**config.mk**
```make
export PLATFORM = ihp-sg13g2
export DESIGN_NAME = fp_mult_dispatch
export DESIGN_NICKNAME = d
export VERILOG_FILES = /design/src/rtl/fp_mult_pkg.sv /design/src/rtl/fp_op_fifo.sv /design/src/rtl/fp_mult_dispatch.sv
export SDC_FILE = /design/constraint.sdc
export NUM_CORES = 1
export LEC_CHECK = 0
export ABC_AREA = 1
export BUFFER_PORTS_ARGS = -buffer_cell sg13g2_buf_4
export CAP_MARGIN = 30
export CORE_UTILIZATION = 35
export DETAILED_ROUTE_END_ITERATION = 8
export PLACE_DENSITY = 0.65
export SYNTH_ARGS = -nofsm -noshare
export SYNTH_HDL_FRONTEND = slang
export SYNTH_SLANG_ARGS = --single-unit
```
**constraint.sdc**
```tcl
create_clock -name clk -period 0.95 [get_ports clk]
set_input_delay 0.0475 -clock clk [delete_from_list [all_inputs] [get_ports clk]]
set_output_delay 0.0475 -clock clk [all_outputs]
set_load 0.02 [all_outputs]
```
**src/rtl/fp_mult_pkg.sv**
```systemverilog
// Shared definitions for the floating-point multiplier dispatcher: widths, flow codes,
// FSM state encoding and the flow-code sanitiser.
package fp_mult_pkg;

    localparam int OP_W    = 32;
    localparam int FLOW_W  = 2;
    localparam int ENTRY_W = 2 * OP_W;

    localparam logic [FLOW_W-1:0] FLOW_NORMAL  = 2'b00;
    localparam logic [FLOW_W-1:0] FLOW_OVER    = 2'b01;
    localparam logic [FLOW_W-1:0] FLOW_UNDER   = 2'b10;
    localparam logic [FLOW_W-1:0] FLOW_TIMEOUT = 2'b11;

    typedef enum logic [1:0] {
        ST_IDLE   = 2'd0,
        ST_LAUNCH = 2'd1,
        ST_WAIT   = 2'd2,
        ST_OUTPUT = 2'd3
    } state_t;

    // Only the local watchdog may report a timeout; a multiplier driving 11 is read as normal.
    function automatic logic [FLOW_W-1:0] sanitize_flow(input logic [FLOW_W-1:0] flow);
        case (flow)
            FLOW_OVER:    sanitize_flow = FLOW_OVER;
            FLOW_UNDER:   sanitize_flow = FLOW_UNDER;
            FLOW_TIMEOUT: sanitize_flow = FLOW_NORMAL;
            default:      sanitize_flow = FLOW_NORMAL;
        endcase
    endfunction

endpackage

```
**src/rtl/fp_op_fifo.sv**
```systemverilog
// Operand-pair FIFO for the multiplier dispatcher: 64-bit entries {a, b}, power-of-two depth,
// synchronous active-high reset, combinational read of the head entry.
module fp_op_fifo
    import fp_mult_pkg::*;
#(
    parameter int DEPTH = 4
) (
    input  logic                     clk,
    input  logic                     reset,
    input  logic                     push,
    input  logic                     pop,
    input  logic [ENTRY_W-1:0]       din,
    output logic [ENTRY_W-1:0]       dout,
    output logic                     full,
    output logic                     empty,
    output logic [$clog2(DEPTH):0]   count
);

    localparam int PTR_W = $clog2(DEPTH);
    localparam int CNT_W = PTR_W + 1;

    logic [ENTRY_W-1:0] mem [DEPTH];
    logic [PTR_W-1:0]   wr_ptr;
    logic [PTR_W-1:0]   rd_ptr;
    logic               do_push;
    logic               do_pop;

    assign full    = (count == CNT_W'(DEPTH));
    assign empty   = (count == '0);
    assign do_pop  = pop && !empty;
    // A full FIFO may still take a push when the head leaves on the same edge.
    assign do_push = push && (!full || do_pop);
    assign dout    = mem[rd_ptr];

    always_ff @(posedge clk) begin
        if (do_push) begin
            mem[wr_ptr] <= din;
        end
    end

    always_ff @(posedge clk) begin
        if (reset) begin
            wr_ptr <= '0;
            rd_ptr <= '0;
            count  <= '0;
        end else begin
            if (do_push) begin
                wr_ptr <= wr_ptr + 1'b1;
            end
            if (do_pop) begin
                rd_ptr <= rd_ptr + 1'b1;
            end
            case ({do_push, do_pop})
                2'b10:   count <= count + 1'b1;
                2'b01:   count <= count - 1'b1;
                default: count <= count;
            endcase
        end
    end

endmodule

```
**src/rtl/fp_mult_dispatch.sv**
```systemverilog
// Queues operand pairs and feeds them one at a time to an external FP multiplier, returning
// each product with its flow code. Define FP_DISPATCH_TIMEOUT_EN to add the WAIT watchdog.
module fp_mult_dispatch
    import fp_mult_pkg::*;
#(
    parameter int FIFO_DEPTH     = 4,
    parameter int TIMEOUT_CYCLES = 255
) (
    input  logic        clk,
    input  logic        reset,
    input  logic        in_valid,
    output logic        in_ready,
    input  logic [31:0] in_a,
    input  logic [31:0] in_b,
    output logic [31:0] mult_a,
    output logic [31:0] mult_b,
    output logic        mult_rst,
    input  logic [31:0] mult_c,
    input  logic        mult_done,
    input  logic [1:0]  mult_flow,
    output logic        out_valid,
    input  logic        out_ready,
    output logic [31:0] out_c,
    output logic [1:0]  out_flow,
    output logic        busy
);

    localparam int CNT_W = $clog2(FIFO_DEPTH) + 1;

    state_t             state;
    state_t             state_next;
    logic               fifo_full;
    logic               fifo_empty;
    logic [CNT_W-1:0]   fifo_count;
    logic [ENTRY_W-1:0] fifo_head;
    logic               push;
    logic               pop;
    logic               capture;
    logic               timed_out;
    logic               timeout_hit;

    assign in_ready = !reset && !fifo_full;
    assign push     = in_valid && in_ready;

    fp_op_fifo #(
        .DEPTH (FIFO_DEPTH)
    ) u_fifo (
        .clk   (clk),
        .reset (reset),
        .push  (push),
        .pop   (pop),
        .din   ({in_a, in_b}),
        .dout  (fifo_head),
        .full  (fifo_full),
        .empty (fifo_empty),
        .count (fifo_count)
    );

`ifdef FP_DISPATCH_TIMEOUT_EN
    localparam logic [9:0] WD_LAST = 10'(TIMEOUT_CYCLES - 1);

    logic [9:0] watchdog;

    // Counts completed WAIT cycles; the limit is reached on the last permitted WAIT cycle.
    always_ff @(posedge clk) begin
        if (reset || state == ST_LAUNCH) begin
            watchdog <= '0;
        end else if (state == ST_WAIT) begin
            watchdog <= watchdog + 10'd1;
        end
    end

    assign timeout_hit = (watchdog == WD_LAST);
`else
    // No watchdog in this build; the term is constant false for every legal limit.
    assign timeout_hit = (TIMEOUT_CYCLES == 0);
`endif

    always_ff @(posedge clk) begin
        if (reset) begin
            state <= ST_IDLE;
        end else begin
            state <= state_next;
        end
    end

    always_comb begin
        state_next = state;
        pop        = 1'b0;
        capture    = 1'b0;
        timed_out  = 1'b0;
        case (state)
            ST_IDLE: begin
                if (!fifo_empty) begin
                    pop        = 1'b1;
                    state_next = ST_LAUNCH;
                end
            end
            ST_LAUNCH: begin
                state_next = ST_WAIT;
            end
            ST_WAIT: begin
                if (mult_done) begin
                    capture    = 1'b1;
                    state_next = ST_OUTPUT;
                end else if (timeout_hit) begin
                    timed_out  = 1'b1;
                    state_next = ST_OUTPUT;
                end
            end
            ST_OUTPUT: begin
                if (out_ready) begin
                    state_next = ST_IDLE;
                end
            end
            default: begin
                state_next = ST_IDLE;
            end
        endcase
    end

    // Operands stay put from the pop until the next pop; results stay put until the next capture.
    always_ff @(posedge clk) begin
        if (reset) begin
            mult_a   <= '0;
            mult_b   <= '0;
            out_c    <= '0;
            out_flow <= FLOW_NORMAL;
        end else begin
            if (pop) begin
                mult_a <= fifo_head[ENTRY_W-1:OP_W];
                mult_b <= fifo_head[OP_W-1:0];
            end
            if (capture) begin
                out_c    <= mult_c;
                out_flow <= sanitize_flow(mult_flow);
            end else if (timed_out) begin
                out_c    <= '0;
                out_flow <= FLOW_TIMEOUT;
            end
        end
    end

    assign mult_rst  = reset || (state == ST_LAUNCH);
    assign out_valid = !reset && (state == ST_OUTPUT);
    assign busy      = !reset && ((state != ST_IDLE) || (fifo_count != '0));

endmodule

```
# [Word-level counts from Yosys, hierarchy flattened]
# Memories as Yosys holds them, arrays and structs flattened. A register that Yosys moved wholly into a read port is not among the register bits.
# Index checks and enable logic that the tools add are counted.
[classes] n_addsub=4 eq_ne=11 mux=14 reduce_logical=18
[op_table] cell="32-bit 2-to-1 mux" count=1
[op_table] cell="2-bit == test, second input constant" count=4
[op_table] cell="2-bit 2-to-1 mux" count=4
[op_table] cell="2-bit one-hot mux with 4 select lines" count=1
[op_table] cell="2-bit by 1-bit == test with 1-bit output, second input constant" count=3
[op_table] cell="1-bit logical AND" count=6
[op_table] cell="1-bit 2-to-1 mux" count=6
[op_table] cell="2-bit != test, second input constant" count=3
[op_table] cell="3-bit one-hot mux with 2 select lines" count=1
[op_table] cell="2-bit by 1-bit adder with 2-bit output, second input constant" count=2
[op_table] cell="2-bit one-hot mux with 2 select lines" count=1
[op_table] cell="2-bit nonzero test" count=2
[op_table] cell="3-bit by 1-bit adder with 3-bit output, second input constant" count=1
[op_table] cell="3-bit == test, second input constant" count=1
[op_table] cell="1-bit logical NOT" count=3
[op_table] cell="3-bit logical NOT" count=1
[op_table] cell="1-bit logical OR" count=3
[op_table] cell="3-bit AND reduction" count=1
[op_table] cell="3-bit nonzero test" count=1
[op_table] cell="3-bit by 1-bit subtractor with 3-bit output, second input constant" count=1
[op_table] cell="2-bit logical NOT" count=1
[word_totals] regBits=43 ramBits=256 inputBits=103 out_inout_bits=102 word_cells=54 memories=1
[mem_list] memory="u_fifo.mem" words=4 width=64 rd=1 rd_ports_with_merged_regs=1 write_ports=1 line_no="fp_op_fifo.sv:22" source="logic [ENTRY_W-1:0] mem [DEPTH];"

# [Logic depth before layout (Yosys ltp)]
[logic_depth] ltp_word=8 mapped_depth=10 ltp_nobuf=8

# [Cells and area by module]
# From an unflattened synthesis, not the netlist that was laid out.
[unflattened] cells_unflattened=1877 area_unflattened_um2=32293.9
[by_module_without_submodules] mod="fp_op_fifo" instances=1 cells_each=1317 area_per_inst_um2=23412.4 seq_area_each_um2=12982.0
[by_module_without_submodules] mod="fp_mult_dispatch" instances=1 cells_each=560 area_per_inst_um2=8881.5 seq_area_each_um2=4898.9

# [Worst setup path before layout]
# No wires, ideal clock.
[synth_path] kind="register to register" from="register u_fifo.count[0]" to="memory u_fifo.mem[0][10] (netlist bit)" arrival_time_ps=871 setup_slack_ps=-48 stages_incl_launch_ff=10 synth_period_minus_slack_ps=998 path_cell_list="dfrbpq_1 > nor2_2 > nand2_1 > nand3_1 > buf_4 > nor2_1 > nand2_2 > buf_4 > buf_4 > o21ai_1"
[synth_between] elab_chain_cells=8
[synth_lines] element="start: declaration" line_no="fp_op_fifo.sv:16" source="output logic [$clog2(DEPTH):0] count"
[synth_lines] element="start signal: assignment" line_no="fp_op_fifo.sv:54" source="2'b10: count <= count + 1'b1;"
[synth_lines] element="start signal: assignment" line_no="fp_op_fifo.sv:55" source="2'b01: count <= count - 1'b1;"
[synth_lines] element="start signal: assignment" line_no="fp_op_fifo.sv:56" source="default: count <= count;"
[synth_lines] element="3-bit logical NOT" line_no="fp_op_fifo.sv:29" source="assign empty = (count == '0);"
[synth_lines] element="1-bit 2-to-1 mux" line_no="fp_mult_dispatch.sv:94" source="if (!fifo_empty) begin"
[synth_lines] element="1-bit 2-to-1 mux" line_no="fp_mult_dispatch.sv:92" source="case (state)"
[synth_lines] element="1-bit logical AND" line_no="fp_op_fifo.sv:30" source="assign do_pop = pop && !empty;"
[synth_lines] element="1-bit logical OR" line_no="fp_op_fifo.sv:32" source="assign do_push = push && (!full || do_pop);"
[synth_lines] element="1-bit logical AND *" line_no="fp_op_fifo.sv:32"
[synth_lines] element="1-bit 2-to-1 mux *" line_no="fp_op_fifo.sv:36" source="if (do_push) begin"
[synth_lines] element="1-bit 2-to-1 mux (not written as such) *" line_no="fp_op_fifo.sv:37" source="mem[wr_ptr] <= din;"
[synth_lines] element="end: declaration" line_no="fp_op_fifo.sv:22"
# Every way passes the cells marked *; elsewhere a longest branch is shown, timed or not.

# [Worst setup path after layout]
[layout_path] from="register u_fifo.count[1]" to="memory u_fifo.mem[0][42] (netlist bit)"
# Same word-level chain as after synthesis.

==> results.toml <==
[worst_setup_path]
startpoint_type = "register"
worstPathRequired_ns = 1.08
crit_slowest_cell = "dfrbpq_2"
r2r_setup_slack_ns = -0.18
cp_max_fo = 8
cp_slowest_stage_delay_ns = 0.18
cp.buffers_inverters = 4
crit_chain = "nor2_2 > nand2_1 > nand3_1 > buf_4 > nor2_2 > nand2_2 > buf_8 > buf_16 > buf_16 > o21ai_1"
critPathTopFamily = "buffers and inverters"
arrival_ns = 1.27
cp-end-kind = "register"
path_class = "register to register"

[pwr]
clockPowerShare = 0.233
ir_worst_vdd_mv = 37.7
pwr-share-seq = 0.499
power_switching_uw = 13600
netSwitchingFraction = 0.235
power_density_mw_per_mm2 = 1300
power.total_uw = 58000
p_leak_uw = 2.85
internal_power_uw = 44300
comb_power_share = 0.268

[synthesis]
synth_cells = 1683
synth_ff_type = "dfrbpq_1"
syn_area_per_cell_sq_um = 17.6
ys_types = 23
yosys.area.top_type = "dfrbpq_1"
synth_most_common_cell = "dfrbpq_1"
synth_top_area_frac = 0.601
synth_area_sq_mm = 0.0296
ys_ff_latch = 363
yosys_warnings = 1
synth_common_cells = "363 x dfrbpq_1, 354 x o21ai_1, 266 x nand2_1"
synth_area_leaders = "dfrbpq_1 60%, o21ai_1 11%, nand2_1 6.5%"
ys_seq_area_frac = 0.601

[layout]
final-seq-area_sq_mm = 0.0178
diodes = 0
nNetsFinal = 2664
syn_to_final_growth_pct = 50.6
multi_input_area_sq_mm = 0.00960
fill_cells = 4356
fin_cells = 2562
drive_gt1_frac = 0.203

[status]
violations = "setup timing"
outcome = "complete, but fails checks"

[sta]
fin_tns_setup_ns = -36.39
hold_violations = 0
worstMarginPinSlew_ns = 0.223
max-slew-margin-rel = 0.911
grt_setup_unrepaired = "yes"
drv_fanout = 0
fin_crit_ns = 1.13
finalMaxSlewViolations = 0
finalSetupViolCount = 328
setup_ws_ns = -0.183
max_freq_mhz = 883
fin_crit_sh = 1.19
skew_ns = 0.00619

[drt]
dr_wl_metal3_microns = 29800
avgViaCountPerCell = 5.35
drt_iter0_drc = 694
drcViolationCount = 0
wire_per_inst_microns = 25.3
vias = 13696
wl_microns = 64900
wl_metal2_microns = 33800
wl_metal4_microns = 1290
ant_nets = 0
first_pass_iters = 5

[clocking]
path_clk_slew_ns = 0.03
cts-root-buf = "buf_16"
htreeDepth = 3
clk_latency_ns = 0.28
cts_max_path_buffers = 3
cts_sinks = 363
cts_made_buffers = 55
cts_tree = "done"

[place]
io_buffers = 204
place_congestion = 0.542
dp_hpwl_microns = 47800
placed_cells = 2392

[floorplan]
core_sq_mm = 0.0834
rows = 76
taps = 0
dieArea_sq_mm = 0.106
die_w_microns = 326
ios = 205
fp.dieH_microns = 326
start_util = 0.355

[global_routing]
grt_max_degree = 9
first_global_vias = 14411
grt_use_total = 0.0787
overflow = 0
antenna_found_initial = 0
grt_pass1_wl_microns = 99300

[flow_run]
maxCapViolCount = 0

[min_path]
hold_path.class = "input port to register"
==> kinds of logic (layout without fill, tap and decap cells) <==
| kind of cell | Yosys count | count (layout) | share of synthesized area |
|---|---|---|---|
| buffers and inverters | 302 | 819 | 0.0796 |
| other | 1 | 363 | 0.000245 |
| AO/OA/AOI/OAI | 584 | 584 | 0.183 |
| AND/OR/NAND/NOR | 368 | 368 | 0.0964 |
| flip-flops | 363 | 363 | 0.601 |
| XOR/XNOR | 1 | 1 | 0.000491 |
| multiplexers | 64 | 64 | 0.0393 |
==> registers in the layout (all words and copies together), names as in the netlist <==
register,cells
u_fifo.wr_ptr,2
u_fifo.count,3
out_flow,2
u_fifo.mem,256
mult_b,32
u_fifo.rd_ptr,2
mult_a,32
out_c,32
state,2
==> path summary, 6_finish.rpt <==
check,startpoint,end,cells after the start
setup / recovery,u_fifo.count[1],u_fifo.mem[0][42],10
hold / removal,in_a[22],u_fifo.mem[1][54],3
setup reg to reg,u_fifo.count[1],u_fifo.mem[0][42],10
hold reg to reg,u_fifo.mem[3][4],u_fifo.mem[3][4],2
==> stage by stage <==
step	setup WS (ns)	utilization	instance area (sq um)	hold slack (ns)
after global placement	-0.190	0.446	37200	0.255
after global routing	-0.288	0.534	44600	0.0145
after CTS	-0.178	0.522	43600	0.000994
final	-0.183	0.534	44600	0.0286
after floorplan	-0.0446	-	32600	0.106
after detailed placement	-0.335	0.446	37200	0.260
==> metal layers <==
metal	global-route usage	part of all wire	vias to the layer above
Metal5	0	0	-
Metal4	0.00100	0.020	0
Metal3	0.131	0.46	215
Metal2	0.188	0.52	6168
Metal1	-	-	7313
==> layout make-up <==
type	instances	share of cell area
clock buffer	58	0.0590
inverter	175	0.0219
multi-input combinational	1017	0.216
sequential	363	0.399
tie	363	0.0591
timing repair buffer	586	0.245
==> power groups by stage <==
stage	sequential [uW]	combinational [uW]	clock, uW
after floorplan	29000	7020	0
after global placement	28900	13000	0
after detailed placement	29000	13300	0
after CTS	28900	15100	13700
after global routing	29300	17000	14200
final	28900	15500	13500
==> cell usage in the layout, fill, tap and decap left out, types with 2 or more instances in the layout <==
cell,Yosys,layout
tiehi,1,363
dfrbpq_1,363,360
o21ai_1,354,354
buf_4,56,233
nand2_1,266,227
inv_1,173,171
a21oi_1,166,163
buf_16,0,143
buf_1,48,93
dlygate4sd3_1,0,88
nand2b_1,65,65
mux2_1,64,64
a22oi_1,64,64
buf_8,2,54
nand2_2,5,44
buf_2,21,33
nor2_1,12,11
nor3_1,9,9
nand3_1,6,6
a21oi_2,0,3
dfrbpq_2,0,3
nor2_2,1,2
inv_2,2,2
nor2b_1,2,2
==> what timing repair did <==
| action | in CTS | in global routing |
|---|---|---|
| endpoints found under the hold margin | 206 | 1 |
| setup buffers | 18 | 8 |
| pin swaps | 25 | 10 |
| gates resized for setup | 194 | 79 |
| hold buffers | 87 | 1 |
| setup endpoints to repair | 329 | 361 |
==> worst reg2reg max path, stage by stage (launching register included) <==
cell and delay (ns):
dfrbpq_2 0.18, nor2_2 0.03, nand2_1 0.03, nand3_1 0.07, buf_4 0.10, nor2_2 0.08
nand2_2 0.09, buf_8 0.11, buf_16 0.09, buf_16 0.08, o21ai_1 0.11
(Power assumes the default switching activity.)
